===== src/rtl/imem_writer_if.sv =====
`timescale 1ns/1ps
// imem_writer_if
//   Bundles every non-clock/reset signal of the instruction-memory loader.
//   The word stream, the session control and the byte-wide memory write port
//   all live here.
//
//   Handshake: a word transfer happens on a rising clk edge where valid_i and
//   ready_o are both 1. The producer keeps word_i/last_i stable while valid_i
//   is high. The loader raises ready_o only while it waits for a word.
//
//   Signals (named from the loader's point of view):
//     start_i  : one-cycle pulse that opens a load session
//     base_i   : first byte address of the session, sampled with start_i
//     word_i   : 32-bit instruction word
//     valid_i  : word_i / last_i are valid
//     last_i   : the offered word is the final word of the session
//     ready_o  : loader accepts word_i this cycle
//     we_o     : byte write enable to the memory
//     wa_o     : byte write address (0 unless we_o)
//     wd_o     : byte write data (0 unless we_o)
//     busy_o   : session in progress
//     done_o   : one-cycle pulse, session completed normally
//     err_o    : sticky, session aborted on address overflow
//     count_o  : words fully written in the current or last session
//     state_o  : current FSM state, for debug and checker binding
//   Modports:
//     slave  : the loader itself
//     master : the word producer / session controller
interface imem_writer_if #(
    parameter int ADDRESS_WIDTH = 32,
    parameter int DATA_WIDTH    = 8
);
    logic                     start_i;
    logic [ADDRESS_WIDTH-1:0] base_i;
    logic [31:0]              word_i;
    logic                     valid_i;
    logic                     last_i;
    logic                     ready_o;
    logic                     we_o;
    logic [ADDRESS_WIDTH-1:0] wa_o;
    logic [DATA_WIDTH-1:0]    wd_o;
    logic                     busy_o;
    logic                     done_o;
    logic                     err_o;
    logic [15:0]              count_o;
    logic [1:0]               state_o;

    modport slave (
        input  start_i, base_i, word_i, valid_i, last_i,
        output ready_o, we_o, wa_o, wd_o, busy_o, done_o, err_o, count_o,
        output state_o
    );

    modport master (
        output start_i, base_i, word_i, valid_i, last_i,
        input  ready_o, we_o, wa_o, wd_o, busy_o, done_o, err_o, count_o,
        input  state_o
    );
endinterface


===== src/rtl/imem_writer.sv =====
`timescale 1ns/1ps
// imem_writer
//   Loads 32-bit instruction words into a byte-wide instruction memory.
//   A session opens with start_i and base_i. Each word accepted through the
//   valid/ready handshake is written as four bytes on four consecutive cycles.
//   The byte order is big-endian: word[31:24] goes to the lowest address. This
//   matches the 4-byte big-endian fetch of the instruction ROM. A byte whose
//   address falls outside the memory aborts the session and sets the sticky
//   err_o.
//
//   Ports:
//     clk  : clock, all state changes on the rising edge
//     rst  : asynchronous, active-high reset
//     bus  : imem_writer_if.slave (session control, word stream, write port,
//            status and debug state)
//
//   Timing: a word accepted at cycle N produces writes in cycles N+1..N+4.
//   With valid_i held high, the next handshake occurs in cycle N+5.
module imem_writer #(
    parameter int ADDRESS_WIDTH = 32,
    parameter int DATA_WIDTH    = 8,
    parameter int DEPTH         = 28
) (
    input  logic          clk,
    input  logic          rst,
    imem_writer_if.slave  bus
);

    typedef enum logic [1:0] {
        IDLE  = 2'd0,
        WAIT  = 2'd1,
        WRITE = 2'd2,
        DONE  = 2'd3
    } state_t;

    // Highest legal byte address. It is kept one bit wider than the address
    // so that it can be compared against the carry-extended address below.
    localparam logic [ADDRESS_WIDTH:0] LAST_ADDR = (ADDRESS_WIDTH+1)'(DEPTH - 1);

    state_t                   state;
    logic [ADDRESS_WIDTH-1:0] ptr;       // address of byte 0 of the current word
    logic [31:0]              word_q;    // word being written
    logic                     last_q;    // word_q closes the session
    logic [1:0]               idx;       // byte index within word_q
    logic                     ready_q;
    logic                     busy_q;
    logic                     done_q;
    logic                     err_q;
    logic [15:0]              count_q;

    // Byte address of the current WRITE cycle. The extra MSB catches a wrap
    // past 2^ADDRESS_WIDTH. A wrapped address therefore compares above
    // LAST_ADDR and fails the bounds check, just as an ordinary out-of-range
    // address does.
    logic [ADDRESS_WIDTH:0] addr_ext;
    logic                   in_bounds;
    logic [7:0]             byte_sel;
    logic                   we_int;

    assign addr_ext  = {1'b0, ptr} + {{(ADDRESS_WIDTH-1){1'b0}}, idx};
    assign in_bounds = (addr_ext <= LAST_ADDR);
    assign we_int    = (state == WRITE) && in_bounds;

    // Big-endian byte lane select.
    always_comb begin
        byte_sel = 8'h00;
        case (idx)
            2'd0: byte_sel = word_q[31:24];
            2'd1: byte_sel = word_q[23:16];
            2'd2: byte_sel = word_q[15:8];
            2'd3: byte_sel = word_q[7:0];
            default: byte_sel = 8'h00;
        endcase
    end

    // The write port is decoded from registered state only. The address and
    // data are forced to 0 whenever no write happens. Because state is reset
    // asynchronously, the write stops in the same cycle rst rises.
    assign bus.we_o    = we_int;
    assign bus.wa_o    = we_int ? addr_ext[ADDRESS_WIDTH-1:0] : '0;
    assign bus.wd_o    = we_int ? DATA_WIDTH'(byte_sel) : '0;

    assign bus.ready_o = ready_q;
    assign bus.busy_o  = busy_q;
    assign bus.done_o  = done_q;
    assign bus.err_o   = err_q;
    assign bus.count_o = count_q;
    assign bus.state_o = state;

    // Single FSM. The status flags ready/busy/done are registered together
    // with the state transition. Each flag therefore always matches the state
    // being entered.
    always_ff @(posedge clk or posedge rst) begin
        if (rst) begin
            state   <= IDLE;
            ptr     <= '0;
            word_q  <= '0;
            last_q  <= 1'b0;
            idx     <= 2'd0;
            ready_q <= 1'b0;
            busy_q  <= 1'b0;
            done_q  <= 1'b0;
            err_q   <= 1'b0;
            count_q <= 16'd0;
        end else begin
            done_q <= 1'b0;
            case (state)
                IDLE: begin
                    // err/count keep the result of the last session until a
                    // new one opens.
                    if (bus.start_i) begin
                        ptr     <= bus.base_i;
                        count_q <= 16'd0;
                        err_q   <= 1'b0;
                        state   <= WAIT;
                        ready_q <= 1'b1;
                        busy_q  <= 1'b1;
                    end
                end

                WAIT: begin
                    if (bus.valid_i) begin
                        word_q  <= bus.word_i;
                        last_q  <= bus.last_i;
                        idx     <= 2'd0;
                        state   <= WRITE;
                        ready_q <= 1'b0;
                    end
                end

                WRITE: begin
                    if (!in_bounds) begin
                        // Abort: the current byte was suppressed and the
                        // partial word is not counted.
                        err_q  <= 1'b1;
                        state  <= IDLE;
                        busy_q <= 1'b0;
                    end else if (idx == 2'd3) begin
                        ptr <= ptr + ADDRESS_WIDTH'(4);
                        if (count_q != 16'hFFFF) begin
                            count_q <= count_q + 16'd1;
                        end
                        if (last_q) begin
                            state  <= DONE;
                            done_q <= 1'b1;
                        end else begin
                            state   <= WAIT;
                            ready_q <= 1'b1;
                        end
                    end else begin
                        idx <= idx + 2'd1;
                    end
                end

                DONE: begin
                    state  <= IDLE;
                    busy_q <= 1'b0;
                end

                default: begin
                    state   <= IDLE;
                    ready_q <= 1'b0;
                    busy_q  <= 1'b0;
                end
            endcase
        end
    end

endmodule


===== src/flat_wrapper.sv =====
// flat-port wrapper written by rule: the top's interface ports become plain ports
module imem_writer_flat 
#(
    parameter int ADDRESS_WIDTH = 32,
    parameter int DATA_WIDTH    = 8,
    parameter int DEPTH         = 28
)
  (clk, rst, bus_start_i, bus_base_i, bus_word_i, bus_valid_i, bus_last_i, bus_ready_o, bus_we_o, bus_wa_o, bus_wd_o, bus_busy_o, bus_done_o, bus_err_o, bus_count_o, bus_state_o);
  imem_writer_if #(.ADDRESS_WIDTH(ADDRESS_WIDTH), .DATA_WIDTH(DATA_WIDTH)) bus_i ();
  input  logic clk;
  input  logic rst;
  input wire logic [$bits(bus_i.start_i)-1:0] bus_start_i;
  input wire logic [$bits(bus_i.base_i)-1:0] bus_base_i;
  input wire logic [$bits(bus_i.word_i)-1:0] bus_word_i;
  input wire logic [$bits(bus_i.valid_i)-1:0] bus_valid_i;
  input wire logic [$bits(bus_i.last_i)-1:0] bus_last_i;
  output wire logic [$bits(bus_i.ready_o)-1:0] bus_ready_o;
  output wire logic [$bits(bus_i.we_o)-1:0] bus_we_o;
  output wire logic [$bits(bus_i.wa_o)-1:0] bus_wa_o;
  output wire logic [$bits(bus_i.wd_o)-1:0] bus_wd_o;
  output wire logic [$bits(bus_i.busy_o)-1:0] bus_busy_o;
  output wire logic [$bits(bus_i.done_o)-1:0] bus_done_o;
  output wire logic [$bits(bus_i.err_o)-1:0] bus_err_o;
  output wire logic [$bits(bus_i.count_o)-1:0] bus_count_o;
  output wire logic [$bits(bus_i.state_o)-1:0] bus_state_o;
  assign bus_i.start_i = bus_start_i;
  assign bus_i.base_i = bus_base_i;
  assign bus_i.word_i = bus_word_i;
  assign bus_i.valid_i = bus_valid_i;
  assign bus_i.last_i = bus_last_i;
  assign bus_ready_o = bus_i.ready_o;
  assign bus_we_o = bus_i.we_o;
  assign bus_wa_o = bus_i.wa_o;
  assign bus_wd_o = bus_i.wd_o;
  assign bus_busy_o = bus_i.busy_o;
  assign bus_done_o = bus_i.done_o;
  assign bus_err_o = bus_i.err_o;
  assign bus_count_o = bus_i.count_o;
  assign bus_state_o = bus_i.state_o;
  imem_writer #(.ADDRESS_WIDTH(ADDRESS_WIDTH), .DATA_WIDTH(DATA_WIDTH), .DEPTH(DEPTH)) u_core (.clk(clk), .rst(rst), .bus(bus_i));
endmodule

===== config.mk =====
export PLATFORM = asap7
export DESIGN_NAME = imem_writer_flat
export DESIGN_NICKNAME = d
export VERILOG_FILES = /design/src/rtl/imem_writer_if.sv /design/src/rtl/imem_writer.sv /design/src/flat_wrapper.sv
export SDC_FILE = /design/constraint.sdc
export NUM_CORES = 1
export LEC_CHECK = 0
export BUFFER_PORTS_ARGS = -buffer_cell BUFx2_ASAP7_75t_R
export CAP_MARGIN = 0
export CORE_MARGIN = 1.5
export CORE_UTILIZATION = 57
export CORNER = TC
export CTS_CLUSTER_SIZE = 20
export DETAILED_ROUTE_END_ITERATION = 8
export GPL_TIMING_DRIVEN = 0
export PLACE_DENSITY = 0.83
export SLEW_MARGIN = 20
export SYNTH_ARGS = -nofsm -noshare
export SYNTH_HDL_FRONTEND = slang
export SYNTH_SLANG_ARGS = --single-unit

===== constraint.sdc =====
# times in ps, capacitances in fF
create_clock -name clk -period 755 [get_ports clk]
set_input_delay 151 -clock clk [delete_from_list [all_inputs] [get_ports clk]]
set_output_delay 151 -clock clk [all_outputs]
set_load 0.5 [all_outputs]

-- After elaboration in Yosys (flattened, before gate mapping)
Cells that the tools add are included.
- output and inout bits: 63
- word-level logic and storage cells: 83
- register bits after elaboration: 89
- reductions and logical operators: 15
- equality and inequality tests: 16
- multiplexer cells: 37
- $lt $le $gt $ge: 1
- add/subtract/negate cells: 4
- operators by type and width (kind ; count):
    two-way mux 32 bit ; 4
    two-way mux 16 bit ; 4
    one-hot mux 32 bit (2 select lines) ; 1
    adder 32 x 2 -> 33 bit ; 1
    less-or-equal comparator 33 x 5 -> 1 bit (second input constant) ; 1
    adder 32 x 3 -> 32 bit (second input constant) ; 1
    one-hot mux 16 bit (2 select lines) ; 1
    one-hot mux 8 bit (4 select lines) ; 1
    adder 16 x 1 -> 16 bit (second input constant) ; 1
    two-way mux 2 bit ; 8
    inequality test 16 bit (second input constant) ; 1
    inequality test 2 bit (second input constant) ; 7
    two-way mux 1 bit ; 12
    AND reduction 3 bit ; 3
    equality test 2 bit (second input constant) ; 4
    two-way mux 8 bit ; 1
    one-hot mux 2 bit (4 select lines) ; 1
    AND reduction 4 bit ; 2
    one-hot mux 1 bit (3 select lines) ; 2
    AND reduction 6 bit ; 1
    nonzero test 3 bit ; 2
    AND reduction 5 bit ; 1
    equality test 2 x 1 -> 1 bit (second input constant) ; 2
    zero test 2 bit ; 2
    8 further kinds ; 9

-- Logic depth before layout (Yosys ltp)
Gate-level depths: netlist (run 1).
- depth after elaboration: 5
- mapped depth: 14
- mapped depth without buffers: 10

-- Least setup slack after synthesis (run 1)
OpenSTA, ideal clock, no wires.
- path type: reg-to-output
- from: register u_core.idx[0]
- to: output bus_wd_o[0]
- arrival time: 501.4 ps
- stages on the path, launching flop included: 15
- path slack: 102.6 ps
- buffers on the path: 5
- path through: DFFASRHQNx1 -> BUFx2 -> BUFx2 -> NOR2x1 -> FAx1 -> OR5x1 -> BUFx6f -> OR3x1 -> XOR2x2 -> OR3x1 -> OR5x1 -> BUFx3 -> NOR2x2 -> BUFx4f -> OA21x2
- longest elaborated chain between the ends: 4
- elaborated cells between the ends (all ways): 9
- RTL lines (what ; line ; text):
    start: declaration ; imem_writer.sv:44 ; logic [1:0] idx;
    start signal: assignment ; imem_writer.sv:151 ; idx <= idx + 2'd1;
    adder 32 x 2 -> 33 bit ; imem_writer.sv:60 ; assign addr_ext = {1'b0, ptr} + {{(ADDRESS_WIDTH-1){1'b0}}, idx};
    less-or-equal comparator 33 x 5 -> 1 bit ; imem_writer.sv:61 ; assign in_bounds = (addr_ext <= LAST_ADDR);
    logical AND 1 bit ; imem_writer.sv:62 ; assign we_int = (state == WRITE) && in_bounds;
    net bus_we_o ; flat_wrapper.sv:18 ; output wire logic [$bits(bus_i.we_o)-1:0] bus_we_o;
    two-way mux 8 bit ; imem_writer.sv:81 ; assign bus.wd_o = we_int ? DATA_WIDTH'(byte_sel) : '0;
    end: declaration ; flat_wrapper.sv:20 ; output wire logic [$bits(bus_i.wd_o)-1:0] bus_wd_o;
The timed path passes the listed nets, and every way through them passes these cells.

-- Worst setup path in the final report (run 1)
- from: register u_core.idx[0]
- to: output bus_wa_o[1]
- longest elaborated chain between the ends: 4
- RTL lines (what ; line ; text):
    adder 32 x 2 -> 33 bit (*) ; imem_writer.sv:60 ;
    less-or-equal comparator 33 x 5 -> 1 bit ; imem_writer.sv:61 ;
    logical AND 1 bit ; imem_writer.sv:62 ;
    two-way mux 32 bit (*) ; imem_writer.sv:80 ; assign bus.wa_o = we_int ? addr_ext[ADDRESS_WIDTH-1:0] : '0;
    end: declaration ; flat_wrapper.sv:19 ; output wire logic [$bits(bus_i.wa_o)-1:0] bus_wa_o;
Every way passes the cells marked *; elsewhere a longest branch is shown, timed or not.

==> impl_metrics.toml, run 1 <==
[status]
status = "finished clean"

[flow_run]
timing.max_cap.violations = 0

[logic_synthesis]
synth_top_area_frac = 0.387
synthTopCellsByArea = "DFFASRHQNx1 39%, OA21x2 7.4%, BUFx2 5.7%"
netlist_instances = 650
synth_largest_area_cell = "DFFASRHQNx1"
synth.avg_cell_area_um2 = 0.134
number_of_register_bits_inferred_by_synthesis = 89
sequential_fraction_of_the_synthesis_area = 0.387
synth.cell_area_um2 = 87.2
synth_warnings = 1
netlist-cell-type-count = 39

[worst_setup_path]
rr_worst_depth = 13
startpoint_types = "flop"
setup.worst_path.class = "reg2out"
crit_arrival_ps = 582
critical_path_cell_by_cell = "BUFx6f, NOR2x1, FAx1, BUFx3, XNOR2x2, OR3x1, OA211x2, OA211x2, NAND3x1, OR5x1, BUFx3, NOR2x2, BUFx4f, AND2x2, BUFx2"
timing.critical_path.max_delay_family = "buffers and inverters"
path_buf_inv = 5
max_stage_delay_ps = 69
regToRegStartpoint = "u_core.idx[0]"
reg2reg_setup_slack_ps = 234
cpMaxStageDelayCell = "DFFASRHQNx1"
worstSetupEndpointType = "output port"
crit-reg2reg-capture = "u_core.ptr[26]"
crit_required_ps = 604
worstPathMaxFanout = 19

[clock_tree]
cts.sink_count = 89
cts_htree_levels = 3
cts.reportedPaths.clkPinSlew_ps = 30
clock_path_buffers = 2
later_pin_clock_latency_in_the_skew_report_ps = 68
tritoncts.num_buffers = 9
clk_root_buffer_cell = "BUFx4"
tritoncts = "done"

[detailed_routing]
routed-wl-m3_um = 1040
remaining_drc_errors = 0
drtIter0Drc = 154
routed_wire_length_per_instance_um = 2.15
viasPerCell = 7.42
drt-m2-wl_um = 667
dr.pass1.iters = 4
routed-wl-m4_um = 295
ant_nets = 0
postRouteWirelength_um = 2100
route.vias.total = 7252

[sta]
skew_ps = 4.57
tightest_slew_ps = 111
unrepaired_setup_endpoints_after_global_routing = "false"
finalSetupTns_ps = 0
fin_crit_ps = 733
max_slew_margin = 0.654
achievable-frequency_mhz = 1360
timing_max_transition_violations_final = 0
fin_ws_ps = 22.3
final_hold_viol_count = 0
timing.final.setup_violations = 0
layout_worst_path_cycle_share = 0.970

[grt]
maximum_number_of_pins_on_one_net_before_global_route_repair = 32
grt_util_all_layers = 0.109
via_count_of_the_first_global_routing_pass = 6558
first_pass_grt_wire_length_um = 3290
overflow = 0

[placement]
placed_cells = 960
placement.setup.worst_slack_ps = 31.9
port-buffer-count = 104
hpwl_um = 1610
finalWeightedCongestion = 0.585

[floorplan]
placement_rows = 45
design.die.area_um2 = 236
chipWidth_um = 15.4
initial_core_util = 0.583
placeableCoreArea_um2 = 150
floorplan.io_pins = 132
die_height_um = 15.4

[cells_and_area]
fillers = 784
post_route_cells_drive_above_1_share = 0.382
layout_area_growth_over_synthesis_pct = 20.8
layout.nets = 952
final_instance_count_without_filler_cells = 977
n_antenna_cell = 0

[pwr]
power.ir.vdd_worst_mv = 1.65
power_density_nw_per_um2 = 5610
cellLeakagePower_nw = 79.7

[hold_path]
worst_hold_path_type = "reg2reg"
hp-start = "u_core.ptr[18]"
worst_hold_endpoint = "u_core.ptr[18]"
hold-path-cell-count = 1
[synthesized netlist by cell type (all sizes together)]
cell / number
AND2: 11
AND3: 12
AND4: 3
AND5: 3
AO21: 24
AO211: 1
AO22: 2
AO221: 1
AO32: 6
AOI21: 6
AOI211: 1
AOI22: 28
AOI221: 1
BUF: 78
DFFASRHQN: 89
FA: 1
INV: 61
NAND2: 44
NAND3: 3
NOR2: 20
NOR3: 5
OA21: 63
OA211: 18
OA22: 2
OA31: 1
OAI21: 36
OAI22: 9
OR2: 31
OR3: 47
OR4: 22
OR5: 11
TIEHI: 1
TIELO: 1
XNOR2: 4
XOR2: 4
[flip-flops by register name (all words and copies together), names as in the netlist]
register,count
u_core.bus.err_o,1
u_core.bus.busy_o,1
u_core.bus.done_o,1
u_core.bus.count_o,16
u_core.ptr,32
u_core.last_q,1
u_core.idx,2
u_core.word_q,32
u_core.bus.state_o,2
u_core.bus.ready_o,1
[area by class of cell]
type	instances	area [um2]	area share
inverter	61	2.71	0.0257
sequential	89	33.7	0.320
buffer	77	6.12	0.0581
clock buffer	11	1.33	0.0126
multi-input combinational	420	44.6	0.423
clock inverter	5	0.744	0.00706
timing repair buffer	108	8.40	0.0797
tie	116	5.07	0.0482
tap	90	2.62	0.0249
[per-stage QoR]
stage / hold WS, ps / area, um2 / utilization / total power, mW
2_1_floorplan: 57.1 / 92.2 / - / 0.460
3_3_place_gp: 59.4 / 102 / 0.685 / 0.496
3_5_place_dp: 60.7 / 103 / 0.689 / 0.501
4_1_cts: 59.6 / 105 / 0.704 / 0.589
5_1_grt: 62.3 / 105 / 0.704 / 0.611
6_report: 59.0 / 105 / 0.704 / 0.591
[per-layer routing]
metal / vias up / track usage / share of wire
M5: 0 / 0.0371 / 0.045
M7: - / 0 / 0
M6: 0 / 0 / 0
M3: 680 / 0.222 / 0.50
M4: 105 / 0.0326 / 0.14
M1: 2594 / - / -
M2: 3873 / 0.239 / 0.32
[power breakdown]
part	total [mW]	switching, mW	internal [mW]
registers	0.243	0.0420	0.201
clock network	0.0906	0.0536	0.0370
logic	0.258	0.135	0.123
total	0.591	0.231	0.361
[timing repair]
action,4_1_cts,5_1_grt
gates resized for setup,1,4
hold buffers,0,0
setup buffers,2,0
setup endpoints to repair,13,9
pin swaps,1,1
[worst max-delay path by stage]
stage               depth (start not counted)          end           from
floorplan                                  14  bus_wd_o[0]  u_core.idx[0]
global placement                           15  bus_wd_o[7]  u_core.idx[0]
detailed placement                         15  bus_wd_o[7]  u_core.idx[0]
CTS                                        15  bus_wa_o[1]  u_core.idx[0]
global route                               15  bus_wa_o[1]  u_core.idx[0]
finish                                     15  bus_wa_o[1]  u_core.idx[0]
[kinds of logic (layout without fill, tap and decap cells)]
logic type	Yosys count	count (layout)	share of synthesized area
simple gates	212	212	0.229
compound gates	199	199	0.265
buf+inv	139	262	0.101
flops	89	89	0.387
xor+xnor	8	8	0.0147
other cells	2	116	0.00100
fa+ha+maj	1	1	0.00234
[placed cells by master (no fill, tap or decap), types with 2 or more instances in the layout]
master and count:
DFFASRHQNx1 89, BUFx4 9, XNOR2x2 4, BUFx10 2
INVx6 2, AOI22x1 28, INVx1 59, NOR2x1 19
BUFx2 170, AND3x1 12, OR2x2 31, AND5x1 3
AND2x2 11, BUFx4f 2, OR3x1 47, OA22x2 2
NAND2x1 44, OA21x2 63, AO22x1 2, OA211x2 18
OR5x1 11, NOR3x1 5, TIELOx1 27, BUFx6f 5
OAI22x1 9, XOR2x2 4, AOI21x1 6, AO32x1 6
AND4x1 3, TIEHIx1 89, OR4x1 22, BUFx16f 2
NAND3x1 3, AO21x1 24, BUFx3 6, OAI21x1 36
Power figures use the tool's default switching activity.
==> run 2: changes to the inputs <==
--- a/config.mk
+++ b/config.mk
@@ -8,12 +8,11 @@
 export BUFFER_PORTS_ARGS = -buffer_cell BUFx2_ASAP7_75t_R
 export CAP_MARGIN = 0
 export CORE_MARGIN = 1.5
-export CORE_UTILIZATION = 57
+export CORE_UTILIZATION = 40
 export CORNER = TC
 export CTS_CLUSTER_SIZE = 20
 export DETAILED_ROUTE_END_ITERATION = 8
 export GPL_TIMING_DRIVEN = 0
-export PLACE_DENSITY = 0.83
 export SLEW_MARGIN = 20
 export SYNTH_ARGS = -nofsm -noshare
 export SYNTH_HDL_FRONTEND = slang
==> run 2 against run 1 <==
Global-route usage fell by 2.3 points; via count fell by 2.7%; clock skew fell by 0.22 ps.
==> impl_metrics.toml, run 2 (synthesized netlist as in run 1, its figures left out) <==
[status]
status = "finished clean"

[floorplan]
chipWidth_um = 17.8
placement_rows = 54
initial_core_util = 0.406
design.die.area_um2 = 316
placeableCoreArea_um2 = 215
floorplan.io_pins = 132
die_height_um = 17.8

[clock_tree]
tritoncts.num_buffers = 9
tritoncts = "done"
cts.sink_count = 89
clk_root_buffer_cell = "BUFx4"
cts.reportedPaths.clkPinSlew_ps = 30
cts_htree_levels = 3
clock_path_buffers = 2
later_pin_clock_latency_in_the_skew_report_ps = 68
hold_buffers = 0

[sta]
unrepaired_setup_endpoints_after_global_routing = "false"
finalSetupTns_ps = 0
final_hold_viol_count = 0
layout_worst_path_cycle_share = 0.977
timing.final.setup_violations = 0
max_slew_margin = 0.682
tightest_slew_ps = 102
hold-worst-slack_ps = 59.5
skew_ps = 4.35
achievable-frequency_mhz = 1360
timing_max_transition_violations_final = 0
fin_crit_ps = 738

[worst_setup_path]
crit_start = "u_core.idx[0]"
crit_required_ps = 604
crit_arrival_ps = 587
crit-reg2reg-capture = "u_core.ptr[4]"
setup.worst_path.class = "reg2out"
reg2reg_setup_slack_ps = 229
rr_worst_depth = 12
setup.worst_path.end = "bus_wd_o[7]"
regToRegStartpoint = "u_core.idx[0]"
worstPathMaxFanout = 19
worstSetupEndpointType = "output port"
startpoint_types = "flop"

[cells_and_area]
layout.cells.most_common_list = "169 x BUFx2, 89 x DFFASRHQNx1, 89 x TIEHIx1, 63 x OA21x2, 59 x INVx1"
n_antenna_cell = 0
post_route_cells_drive_above_1_share = 0.381
layout.cells.most_common = "BUFx2"
layout.nets = 951
layout_area_growth_over_synthesis_pct = 21.1

[grt]
maximum_number_of_pins_on_one_net_before_global_route_repair = 37
global_route.usage.m2 = 0.199
via_count_of_the_first_global_routing_pass = 6502
grt.m4_usage = 0.0242
overflow = 0
first_pass_grt_wire_length_um = 3520
groute.layer.m3.usage = 0.170
grt_util_all_layers = 0.0856
global_route.peak_usage_layer = "M2"

[pwr]
power.ir.vdd_worst_mv = 1.69
total_power_mw = 0.587
power_density_nw_per_um2 = 5560
cellLeakagePower_nw = 79.2

[detailed_routing]
dr.pass1.iters = 4
viasPerCell = 7.10
postRouteWirelength_um = 2270
remaining_drc_errors = 0
route.vias.total = 7056
ant_nets = 0
routed_wire_length_per_instance_um = 2.28
drtIter0Drc = 164

[flow_run]
timing.max_cap.violations = 0

[placement]
hpwl_um = 1740
port-buffer-count = 104
finalWeightedCongestion = 0.591

[hold_path]
worst_hold_path_type = "reg2reg"
run 2: cell count changes in the layout (fill, tap and decap cells not counted):
cell          before  now
INVx3              1    3
INVx4              1    0
CKINVDCx6p67       0    1
BUFx8              0    1
BUFx5              0    1
CKINVDCx5p33       1    0
BUFx10             2    0
BUFx6f             5    4
BUFx2            170  169
run 2: timing repair:
| action | 4_1_cts | 5_1_grt |
|---|---|---|
| cloned | 0 | 0 |
| pin swaps | 1 | 1 |
| endpoints found under the setup margin | 13 | 9 |
| resized for setup | 2 | 3 |
| setup buffers | 1 | 0 |
| hold endpoints to repair | 0 | 0 |
run 2: through the flow:
stage / cells / instance area (um2) / worst slack (ps) / utilization
5_1_grt: 994 / 106 / 0.653 / 0.491
6_report: 994 / 106 / 17.1 / 0.491
2_1_floorplan: 764 / 92.2 / 103 / -
3_3_place_gp: 976 / 103 / 33.8 / 0.479
3_5_place_dp: 978 / 104 / 29.9 / 0.482
4_1_cts: 994 / 106 / 6.94 / 0.491
run 2: layer usage:
layer | wire length (um) | part of all wire
M5 | 83 | 0.037
M3 | 1110 | 0.49
M6 | 0 | 0
M4 | 205 | 0.090
M7 | 0 | 0
M2 | 872 | 0.38
run 2: area by class of cell:
| type | count | area (um2) |
|---|---|---|
| tie cells | 116 | 5.07 |
| inverters | 61 | 2.71 |
| multi-input cells | 420 | 44.6 |
| clock buffers | 10 | 1.09 |
| fillers | 1188 | 109 |
| repair buffers | 107 | 8.31 |
| flip-flops and latches | 89 | 33.7 |
| well taps | 108 | 3.15 |
| plain buffers | 77 | 6.11 |
| clock inverters | 6 | 0.831 |
run 2: critical path, stage by stage, from the launching register on:
cell and delay [ps]:
DFFASRHQNx1 65, BUFx5 41, NOR2x1 19, FAx1 43
OR5x1 59, BUFx6f 24, OR3x1 36, XOR2x2 31
OR3x1 28, OR5x1 42, BUFx3 29, NOR2x2 24
BUFx4f 30, OA21x2 25, BUFx2 18
run 2: worst min-delay path by stage:
stage,from,endpoint,cells after the start
2_1_floorplan,u_core.ptr[18],u_core.ptr[18],1
3_3_place_gp,u_core.ptr[18],u_core.ptr[18],1
3_5_place_dp,u_core.ptr[18],u_core.ptr[18],1
4_1_cts,u_core.ptr[18],u_core.ptr[18],1
5_1_grt,u_core.ptr[18],u_core.ptr[18],1
6_report,u_core.ptr[18],u_core.ptr[18],1
run 2: report_power, final:
group          total (mW)  internal (mW)  switching, mW
clock network      0.0858         0.0311         0.0547
registers           0.242          0.201         0.0417
logic               0.259          0.123          0.136
total               0.587          0.355          0.232
